--- src/rtl/updi_rx.sv ---
// -----------------------------------------------------------------------------
// updi_rx
//   UPDI line receiver. Synchronizes the single-wire UPDI line and deframes
//   UART bytes: 1 start bit, 8 data bits LSB-first, even parity, 2 stop bits.
//   Good bytes are written into the receive FIFO. Bytes with a bad parity or
//   a bad stop bit, and bytes that arrive while the FIFO is full, are dropped
//   and flagged. The receiver ignores the line while rx_enable is low, which
//   is the case whenever the local transmitter drives the shared wire.
//
// Parameters
//   CLKS_PER_BIT  clk cycles per UPDI bit (>= 4)
//   CNT_W         bit-timer width, derived from CLKS_PER_BIT
//
// Ports
//   clk             system clock
//   rst             synchronous reset, active high
//   rx_enable       1 = receive, 0 = ignore line and abort the current frame
//   updi_rx_in      raw UPDI line (asynchronous, idle high)
//   out_fifo_data   received byte, valid while out_fifo_wr_en is high
//   out_fifo_full   receive FIFO full
//   out_fifo_wr_en  one-cycle write strobe into the receive FIFO
//   busy            high whenever the receiver is not idle
//   parity_error    one-cycle pulse: parity mismatch, byte dropped
//   frame_error     one-cycle pulse: a stop bit sampled low, byte dropped
//   overflow        one-cycle pulse: good byte while FIFO full, byte dropped
// -----------------------------------------------------------------------------
module updi_rx #(
  parameter int CLKS_PER_BIT = 16,
  parameter int CNT_W        = $clog2(CLKS_PER_BIT + 1)
) (
  input  logic       clk,
  input  logic       rst,
  input  logic       rx_enable,
  input  logic       updi_rx_in,
  output logic [7:0] out_fifo_data,
  input  logic       out_fifo_full,
  output logic       out_fifo_wr_en,
  output logic       busy,
  output logic       parity_error,
  output logic       frame_error,
  output logic       overflow
);

  typedef enum logic [2:0] {
    IDLE,
    START,
    DATA,
    PARITY,
    STOP1,
    STOP2,
    PUSH,
    WAIT_IDLE
  } state_t;

  // First sample lands mid-bit: half a bit after the start edge is seen.
  localparam logic [CNT_W-1:0] HALF_BIT   = CNT_W'(CLKS_PER_BIT / 2);
  localparam logic [CNT_W-1:0] RELOAD_BIT = CNT_W'(CLKS_PER_BIT - 1);

  state_t           state;
  state_t           state_next;

  logic             rx_meta;
  logic             rxs;

  logic [CNT_W-1:0] timer;
  logic [2:0]       bit_idx;
  logic [7:0]       shreg;
  logic             par_bit;
  logic             stop1_bit;
  logic             stop2_bit;

  logic             sampling;
  logic             tick;
  logic             start_det;
  logic             frame_bad;
  logic             parity_bad;

  logic             wr_en_d;
  logic             parity_error_d;
  logic             frame_error_d;
  logic             overflow_d;

  // ---------------------------------------------------------------------------
  // Decode helpers
  // ---------------------------------------------------------------------------
  always_comb begin
    sampling   = (state == START)  || (state == DATA)  ||
                 (state == PARITY) || (state == STOP1) || (state == STOP2);
    tick       = sampling && (timer == '0);
    start_det  = (state == IDLE) && rx_enable && !rxs;
    frame_bad  = !stop1_bit || !stop2_bit;
    // Even parity: data bits plus parity bit must hold an even number of ones.
    parity_bad = ^{shreg, par_bit};
  end

  // ---------------------------------------------------------------------------
  // State and datapath registers
  // ---------------------------------------------------------------------------
  always_ff @(posedge clk) begin
    if (rst) begin
      state          <= IDLE;
      rx_meta        <= 1'b1;
      rxs            <= 1'b1;
      timer          <= '0;
      bit_idx        <= '0;
      shreg          <= '0;
      par_bit        <= 1'b0;
      stop1_bit      <= 1'b0;
      stop2_bit      <= 1'b0;
      out_fifo_wr_en <= 1'b0;
      parity_error   <= 1'b0;
      frame_error    <= 1'b0;
      overflow       <= 1'b0;
    end else begin
      rx_meta        <= updi_rx_in;
      rxs            <= rx_meta;
      state          <= state_next;
      out_fifo_wr_en <= wr_en_d;
      parity_error   <= parity_error_d;
      frame_error    <= frame_error_d;
      overflow       <= overflow_d;

      // Bit timer: loaded with half a bit on the start edge, then reloaded
      // with a full bit on every sample so ticks stay CLKS_PER_BIT apart.
      if (!rx_enable) begin
        timer <= '0;
      end else if (start_det) begin
        timer <= HALF_BIT;
      end else if (tick) begin
        timer <= RELOAD_BIT;
      end else if (sampling) begin
        timer <= timer - CNT_W'(1);
      end else begin
        timer <= '0;
      end

      if (rx_enable && tick) begin
        unique case (state)
          START:  bit_idx   <= '0;
          DATA: begin
            shreg   <= {rxs, shreg[7:1]};
            bit_idx <= bit_idx + 3'd1;
          end
          PARITY: par_bit   <= rxs;
          STOP1:  stop1_bit <= rxs;
          STOP2:  stop2_bit <= rxs;
          default: ;
        endcase
      end
    end
  end

  // ---------------------------------------------------------------------------
  // Next-state logic
  // ---------------------------------------------------------------------------
  always_comb begin
    state_next = state;
    if (!rx_enable) begin
      state_next = IDLE;
    end else begin
      unique case (state)
        IDLE:      if (!rxs) state_next = START;
        START:     if (tick) state_next = rxs ? IDLE : DATA;
        DATA:      if (tick && (bit_idx == 3'd7)) state_next = PARITY;
        PARITY:    if (tick) state_next = STOP1;
        STOP1:     if (tick) state_next = STOP2;
        // Leaving mid-STOP2 lets a start edge right after the stop bit be seen.
        STOP2:     if (tick) state_next = PUSH;
        PUSH:      state_next = frame_bad ? WAIT_IDLE : IDLE;
        // A line held low (break) must not be re-read as a stream of frames.
        WAIT_IDLE: if (rxs) state_next = IDLE;
        default:   state_next = IDLE;
      endcase
    end
  end

  // ---------------------------------------------------------------------------
  // Output logic: PUSH decides, the result is registered one cycle later.
  // ---------------------------------------------------------------------------
  always_comb begin
    wr_en_d        = 1'b0;
    parity_error_d = 1'b0;
    frame_error_d  = 1'b0;
    overflow_d     = 1'b0;
    if ((state == PUSH) && rx_enable) begin
      if (frame_bad) begin
        frame_error_d = 1'b1;
      end else if (parity_bad) begin
        parity_error_d = 1'b1;
      end else if (out_fifo_full) begin
        overflow_d = 1'b1;
      end else begin
        wr_en_d = 1'b1;
      end
    end
  end

  assign busy          = (state != IDLE);
  assign out_fifo_data = shreg;

endmodule

--- config.mk ---
export PLATFORM = asap7
export DESIGN_NAME = updi_rx
export DESIGN_NICKNAME = d
export VERILOG_FILES = /design/src/rtl/updi_rx.sv
export SDC_FILE = /design/constraint.sdc
export NUM_CORES = 1
export LEC_CHECK = 0
export BUFFER_PORTS_ARGS = -buffer_cell BUFx2_ASAP7_75t_R
export CAP_MARGIN = 20
export CORE_MARGIN = 1
export CORE_UTILIZATION = 43
export CORNER = BC
export DETAILED_ROUTE_END_ITERATION = 10
export PLACE_DENSITY_LB_ADDON = 0.05
export SLEW_MARGIN = 25
export SYNTH_ARGS = -nofsm -noshare
export SYNTH_HDL_FRONTEND = slang
export SYNTH_SLANG_ARGS = --single-unit
export TNS_END_PERCENT = 1
--- constraint.sdc ---
# times in ps, capacitances in fF
create_clock -name clk -period 160 [get_ports clk]
set_input_delay 32 -clock clk [delete_from_list [all_inputs] [get_ports clk]]
set_output_delay 32 -clock clk [all_outputs]
set_load 2 [all_outputs]
==> flow_summary.ini, run 1 <==
[status]
status = finished with violations
violations = setup timing

[hold_path]
hold_path.class = input pin to flop
hold_depth = 2
hold_start = updi_rx_in
holdPathEnd = rx_meta

[drt]
via_per_inst = 5.74
drtPass1Iterations = 4
vias = 1451
drc = 0
wirelength_um = 350
detail-route-antenna-nets = 0
wl_per_cell_um = 1.38
drt-initial-drc-count = 15

[clock_network]
cts_tree = built
cts_max_path_buffers = 2
clk_latency_ps = 39
h-tree-depth = 1
cts-buffers-inserted = 3
clk_transition_reported_paths_ps = 36
cts_sinks = 28
cts_root_buf = BUFx2

[yosys]
synth_area_per_cell_um2 = 0.132
yosys_warnings = 1
async_flop_share = 0
yosysMostFrequentCell = DFFHQNx1
synth_area_um2 = 20.2
synth.distinct_cells = 29
synth_top_area_share = 0.404
synth_seq_area_share = 0.404
synth.net_count = 158
ys_ff_latch = 28
synth_cells = 153
ys.flop_type = DFFHQNx1
synth_area_leaders = DFFHQNx1 40%, OA211x2 7.5%, INVx1 5.8%
synthTopCellsByCount = 28 x DFFHQNx1, 27 x INVx1, 13 x OA211x2
yosysTopAreaCell = DFFHQNx1

[worst_setup_path]
r2r-end = bit_idx[2]
critPathArrivalTime_ps = 204
start_kind = flop
rrSetupSlack_ps = -13
r2r_cells = 5
r2r-start = timer[2]
cp.required_ps = 191
worstSetupPathType = flop to flop
crit_path_end_kind = flop
worstPathMaxFanout = 5

[grt]
grt_pass1_vias = 1386
grt_usage = 0.0582
overflow = 0
grt_pass1_wl_um = 588
grt_max_degree = 17

[floorplanning]
core-area_um2 = 45.9
die_w_um = 8.85
die_y_um = 8.85
die_area_um2 = 78.4
rows = 25
initial_core_util = 0.440
io_pins = 18

[placed_design]
place_area_um2 = 24.9
gp_congestion = 0.508
place_hpwl_um = 258
port_buffers = 17

[finish]
layout-drive-gt1-share = 0.527
ff_latch_area_um2 = 8.18
design_area_um2 = 26.3
layout.nets = 209
area_delta_synth_final_pct = 30.2
diodes = 0
multi_input_area_um2 = 10.7
fillers = 257
finalCoreUtilization = 0.572

[timing]
period_share = 1.08
slew_violations = 0
skew_ps = 4.31
tightest_slew_ps = 36.6
rsz0062_at_grt = true
slew_headroom = 0.886
finalSetupViolations = 19
fin_ws_ps = -13.5
min_period_ps = 173
hold_viol = 0
fmax_ghz = 5.77
setup_tns_ps = -101

[power_and_ir_drop]
leakage_uw = 0.0202
p_per_area_nw_per_um2 = 15900
irDropWorstVdd_uv = 3210

[flow_run]
cap_viol_max_count = 0
-- cell type report --
class | instances | share of cell area
timing repair buffer | 49 | 0.165
multi-input combinational | 94 | 0.409
tap | 50 | 0.0555
inverter | 28 | 0.0488
sequential | 28 | 0.311
clock buffer | 3 | 0.00832
clock inverter | 1 | 0.00277
-- per-stage QoR --
step	std cells	power [uW]	hold slack, ps	setup WS [ps]
2_1_floorplan	153	296	26.7	-15.3
3_3_place_gp	242	307	30.7	-8.91
3_5_place_dp	242	308	30.8	-11.6
4_1_cts	252	418	3.02	-9.52
5_1_grt	253	426	1.31	-15.1
6_report	253	417	3.15	-13.5
-- where the power goes --
group	switching, uW	total, uW	internal [uW]
Sequential	1.13	266	264
Clock	84.5	114	29.8
Combinational	17.3	36.8	19.5
-- layer usage --
layer  GRT usage  vias up  wire (um)
M1             -      611          -
M2         0.130      772        148
M3         0.117       56        171
M4        0.0186       12         23
M5        0.0156        0          7
M6             0        0          0
M7             0        -          0
-- cells in the final DEF, fill, tap and decap left out, types with 4 or more instances in the layout --
cell type,count
OA211x2,13
NOR2x1,5
OR3x1,4
NAND2x1,6
AO21x1,4
DFFHQNx1,27
INVx1,26
BUFx6f,5
XNOR2x2,7
BUFx3,27
AND4x1,4
AND2x2,4
OA21x2,6
OR2x2,9
AND3x1,9
BUFx2,20
-- sequential cells by signal, summed over array words and instances, names as in the netlist --
register and flops:
bit_idx 3, frame_error 1, out_fifo_data 8, out_fifo_wr_en 1
overflow 1, par_bit 1, parity_error 1, rx_meta 1
rxs 1, state 3, stop1_bit 1, stop2_bit 1
timer 5
-- how the worst max path moves through the flow --
stage	end	startpoint	slack, ps
final	bit_idx[2]	timer[2]	-13
after global routing	bit_idx[2]	timer[2]	-15
after CTS	bit_idx[2]	timer[2]	-10
after detailed placement	state[0]	timer[3]	-12
after global placement	state[0]	timer[3]	-9
after floorplan	bit_idx[2]	timer[1]	-15
-- what timing repair did --
action                                  4_1_cts  5_1_grt
endpoints found under the setup margin       18       20
hold buffers                                  1        0
resized for setup                            10        3
pin swaps                                     9        5
hold endpoints to repair                      1        0
gates cloned                                  0        1
setup buffers                                 5        0
-- worst max-delay path, stage by stage (launching register included) --
cell and delay (ps):
DFFHQNx1 48, AND4x2 34, AND3x4 25, AND3x4 22, AND3x1 17, OA211x2 18
-- kinds of logic after synthesis --
| logic type | Yosys count | synth area share |
|---|---|---|
| AND/OR/NAND/NOR | 54 | 0.274 |
| buffers and inverters | 32 | 0.0787 |
| AO/OA/AOI/OAI | 28 | 0.155 |
| flip-flops | 28 | 0.404 |
| XOR/XNOR | 11 | 0.0881 |
(Power assumes the default switching activity.)
==> run 2, diff against run 1 <==
--- a/config.mk
+++ b/config.mk
@@ -5,6 +5,7 @@
 export SDC_FILE = /design/constraint.sdc
 export NUM_CORES = 1
 export LEC_CHECK = 0
+export ABC_AREA = 1
 export BUFFER_PORTS_ARGS = -buffer_cell BUFx2_ASAP7_75t_R
 export CAP_MARGIN = 20
 export CORE_MARGIN = 1
==> flow_summary.ini, run 2 <==
[status]
status = finished with violations
violations = setup timing

[power_and_ir_drop]
p_per_area_nw_per_um2 = 14000
power_frac_comb = 0.112
internal-power_uw = 318
clkPwrFrac = 0.261
irDropWorstVdd_uv = 3860
pwr-share-seq = 0.628
switching_share = 0.248
leakage_uw = 0.0225
p_sw_uw = 105

[worst_setup_path]
critPathArrivalTime_ps = 144
r2r-end = state[0]
crit_path_end_kind = primary output
rrSetupSlack_ps = -10
worstSetupPathType = flop to primary output
r2r-start = state[1]
cp.required_ps = 128
start_kind = flop
cp-startpoint = state[1]
r2r_cells = 9
worstPathMaxFanout = 4

[placed_design]
dp.cells = 273
pre_cts_slack_ps = -15.7
port_buffers = 17
gp_congestion = 0.514
place_hpwl_um = 281

[timing]
tightest_slew_ps = 41.1
slew_violations = 0
period_share = 1.10
fmax_ghz = 5.67
hold_viol = 0
finalSetupViolations = 12
min_period_ps = 176
skew_ps = 4.32
rsz0062_at_grt = true
fin_ws_ps = -16.2
slew_headroom = 0.872

[drt]
detail-route-antenna-nets = 0
wirelength_um = 352
wl_per_cell_um = 1.23
drtPass1Iterations = 3
via_per_inst = 5.37
vias = 1541
drt-initial-drc-count = 14
drc = 0

[floorplanning]
core-area_um2 = 50.8
die_y_um = 9.28
initial_core_util = 0.448
die_area_um2 = 86.1
rows = 26
io_pins = 18
die_w_um = 9.28

[hold_path]
hold_path.class = input pin to flop
hold_start = rst
holdPathEnd = bit_idx[0]
hold_depth = 2

[yosys]
synth_area_um2 = 22.8
synth_cells = 172
synth_top_area_share = 0.359
synthTopCellsByCount = 28 x DFFHQNx1, 25 x INVx1, 19 x AOI21x1
synth_area_leaders = DFFHQNx1 36%, AOI21x1 9.7%, OAI21x1 6.7%
synth.net_count = 177
ys.flop_type = DFFHQNx1
ys_ff_latch = 28
async_flop_share = 0
synth_area_per_cell_um2 = 0.132
synth_seq_area_share = 0.359
yosysMostFrequentCell = DFFHQNx1
yosysTopAreaCell = DFFHQNx1
synth.distinct_cells = 25
yosys_warnings = 1

[clock_network]
clk_latency_ps = 38
cts-buffers-inserted = 3
cts_max_path_buffers = 2
clk_transition_reported_paths_ps = 34
cts_tree = built
cts_root_buf = BUFx2
h-tree-depth = 1
cts_sinks = 28

[grt]
grt_usage = 0.0548
overflow = 0
grt_max_degree = 16
grt_pass1_wl_um = 627
grt_pass1_vias = 1504

[finish]
fin_cells = 287
layout-drive-gt1-share = 0.506
layout.nets = 241
diodes = 0
final_common_cell = BUFx3
finalCoreUtilization = 0.593
largest_reg_flops = 8
most-common-layout-cells = 47 x BUFx3, 27 x DFFHQNx1, 19 x AOI21x1
area_delta_synth_final_pct = 32.3

[flow_run]
cap_viol_max_count = 0
-- run 2: final cells by class --
class / instances / area [um^2]
clock buffers: 4 / 0.292
fillers: 280 / 20.7
inverters: 28 / 1.39
multi-input cells: 112 / 13.2
flip-flops and latches: 28 / 8.18
well taps: 52 / 1.52
repair buffers: 63 / 5.61
-- run 2: cell families after synthesis --
family	count (synthesis)	synth area share
flops	28	0.359
compound gates	45	0.225
simple gates	55	0.244
xor+xnor	11	0.0775
buf+inv	33	0.0948
-- run 2: worst max-delay path by stage --
stage                       endpoint  slack (ps)  cells after the start
floorplan           out_fifo_data[7]         -14                      7
detailed placement          state[0]         -16                      8
global route                    busy         -23                      4
CTS                             busy         -17                      4
global placement            state[1]         -14                      8
finish                          busy         -16                      4
-- run 2: worst max-delay path, cell delays in order, from the launching register on --
cell and delay, ps:
DFFHQNx2 51, BUFx6f 17, AND2x4 15, NAND2x2 8, BUFx3 14
-- run 2: what timing repair did --
item,CTS,global route
gates resized for setup,9,17
setup endpoints to repair,20,32
cloned,1,0
pin swaps,14,6
hold endpoints to repair,1,0
setup buffers,8,0
hold buffers,1,0
-- run 2: through the flow --
stage                     hold WS, ps  setup TNS [ps]  area (um^2)  power (uW)
after floorplan                  27.3            -170         22.8         309
after global placement           30.8            -158         28.0         318
after detailed placement         30.6            -189         28.0         318
after CTS                        3.53            -140         29.7         426
after global routing             2.22            -213         30.1         435
final                            3.44           -87.4         30.1         422
-- run 2: per-layer routing --
metal  track usage  vias to the layer above  wire (um)
M3           0.110                       39        177
M5          0.0178                        0          9
M7               0                        -          0
M2           0.123                      817        151
M1               -                      671          -
M4          0.0142                       14         14
M6               0                        0          0
-- run 2: power groups by stage --
| stage | registers, uW | clock network [uW] | logic, uW |
|---|---|---|---|
| after floorplan | 276 | 0 | 33.3 |
| after global placement | 276 | 0 | 41.9 |
| after detailed placement | 276 | 0 | 42.3 |
| after CTS | 265 | 114 | 46.7 |
| after global routing | 265 | 120 | 49.3 |
| final | 265 | 110 | 47.1 |
==> run 3, diff against run 2 <==
--- a/config.mk
+++ b/config.mk
@@ -12,6 +12,7 @@
 export CORE_UTILIZATION = 43
 export CORNER = BC
 export DETAILED_ROUTE_END_ITERATION = 10
+export HOLD_SLACK_MARGIN = 5.0
 export PLACE_DENSITY_LB_ADDON = 0.05
 export SLEW_MARGIN = 25
 export SYNTH_ARGS = -nofsm -noshare
==> flow_summary.ini, run 3 (synthesis gave the netlist of run 2 again) <==
[status]
status = finished with violations
violations = setup timing

[clock_network]
cts_root_buf = BUFx2
clk_transition_reported_paths_ps = 34
cts-buffers-inserted = 3
cts_max_path_buffers = 2
h-tree-depth = 1
cts_tree = built
clk_latency_ps = 38
cts_sinks = 28

[worst_setup_path]
cp_slowest_cell = DFFHQNx2
start_kind = flop
r2r-start = state[1]
critPathTopFamily = flip-flops
crit_path_end_kind = primary output
r2r-end = state[0]
rrSetupSlack_ps = -10
slowest_delay_ps = 51
worstPathMaxFanout = 4
crit_buf_inv = 2
critPathArrivalTime_ps = 144
cp.required_ps = 128
path_cells = BUFx6f -> AND2x4 -> NAND2x2 -> BUFx3
r2r_cells = 9
worstSetupPathType = flop to primary output

[grt]
grt_pass1_vias = 1510
overflow = 0
grt_max_degree = 16
grt_pass1_wl_um = 628
grt_usage = 0.0549

[drt]
wirelength_um = 353
wl_per_cell_um = 1.22
via_per_inst = 5.37
drc = 0
vias = 1551
drtPass1Iterations = 3
drt-initial-drc-count = 14
detail-route-antenna-nets = 0

[finish]
most-common-layout-cells = 47 x BUFx3, 27 x DFFHQNx1, 19 x AOI21x1
diodes = 0
layout-drive-gt1-share = 0.511
finalCoreUtilization = 0.596
largest_reg_flops = 8
layout.nets = 243
final_common_cell = BUFx3
area_delta_synth_final_pct = 33.0
design_area_um2 = 30.3

[timing]
slew_headroom = 0.871
min_period_ps = 176
finalSetupViolations = 12
tightest_slew_ps = 41.2
fmax_ghz = 5.67
fin_ws_ps = -16.2
hold_viol = 0
period_share = 1.10
rsz0062_at_grt = true
skew_ps = 4.31
slew_violations = 0

[floorplanning]
die_y_um = 9.28
rows = 26
io_pins = 18
core-area_um2 = 50.8
die_w_um = 9.28
initial_core_util = 0.448
die_area_um2 = 86.1

[hold_path]
hold_depth = 3
hold_path.class = input pin to flop
hold_start = out_fifo_full
holdPathEnd = out_fifo_wr_en

[power_and_ir_drop]
clkPwrFrac = 0.260
p_per_area_nw_per_um2 = 14000
power_frac_comb = 0.114
irDropWorstVdd_uv = 3870
p_sw_uw = 105
leakage_uw = 0.0226
switching_share = 0.248
pwr-share-seq = 0.626
internal-power_uw = 319

[flow_run]
cap_viol_max_count = 0

[placed_design]
gp_congestion = 0.514
port_buffers = 17
place_hpwl_um = 281
place_area_um2 = 28.0
[run 3: layout make-up]
type,count,area [um^2]
Clock buffer,4,0.292
Inverter,28,1.39
Timing Repair Buffer,65,5.76
Tap cell,52,1.52
Multi-Input combinational cell,112,13.2
Sequential cell,28,8.18
Fill cell,284,20.5
[run 3: how the worst max path moves through the flow]
stage / cells after the start / to / from
final: 4 / busy / state[1]
after global routing: 4 / busy / state[1]
after CTS: 4 / busy / state[1]
after detailed placement: 8 / state[0] / state[1]
after global placement: 8 / state[1] / state[1]
after floorplan: 7 / out_fifo_data[7] / timer[0]
[run 3: layer usage]
layer	routed length (um)	global-route usage
M7	0	0
M5	9	0.0178
M3	177	0.111
M2	150	0.123
M4	15	0.0142
M6	0	0
[run 3: power by group through the flow]
| stage | Combinational [uW] | Sequential [uW] | Clock [uW] |
|---|---|---|---|
| finish | 48.2 | 265 | 110 |
| global route | 50.4 | 265 | 120 |
| CTS | 47.2 | 265 | 114 |
| detailed placement | 42.3 | 276 | 0 |
| global placement | 41.9 | 276 | 0 |
| floorplan | 33.3 | 276 | 0 |
[run 3: timing repair]
item	4_1_cts	5_1_grt
setup buffers	8	0
hold buffers	2	1
setup endpoints to repair	20	32
gates resized for setup	9	17
gates cloned	1	0
pin swaps	14	6
endpoints found under the hold margin	3	1
[run 3: per-stage QoR]
step | cells | setup TNS, ps | hold slack [ps] | power, uW | setup slack, ps
after detailed placement | 273 | -189 | 30.6 | 318 | -15.7
after floorplan | 172 | -170 | 27.3 | 309 | -14.4
final | 289 | -87.5 | 10.3 | 424 | -16.2
after global placement | 273 | -158 | 30.8 | 318 | -13.8
after CTS | 288 | -140 | 5.14 | 426 | -16.9
after global routing | 289 | -213 | 8.78 | 436 | -22.7
[run 3: worst register-to-register path, stage by stage (launching register included)]
cell	delay [ps]
DFFHQNx2	51
BUFx6f	17
BUFx3	14
AND3x4	18
NOR2x2	10
NAND2x2	9
NAND2x2	14
BUFx6f	16
NAND3x1	7
AOI21x1	9
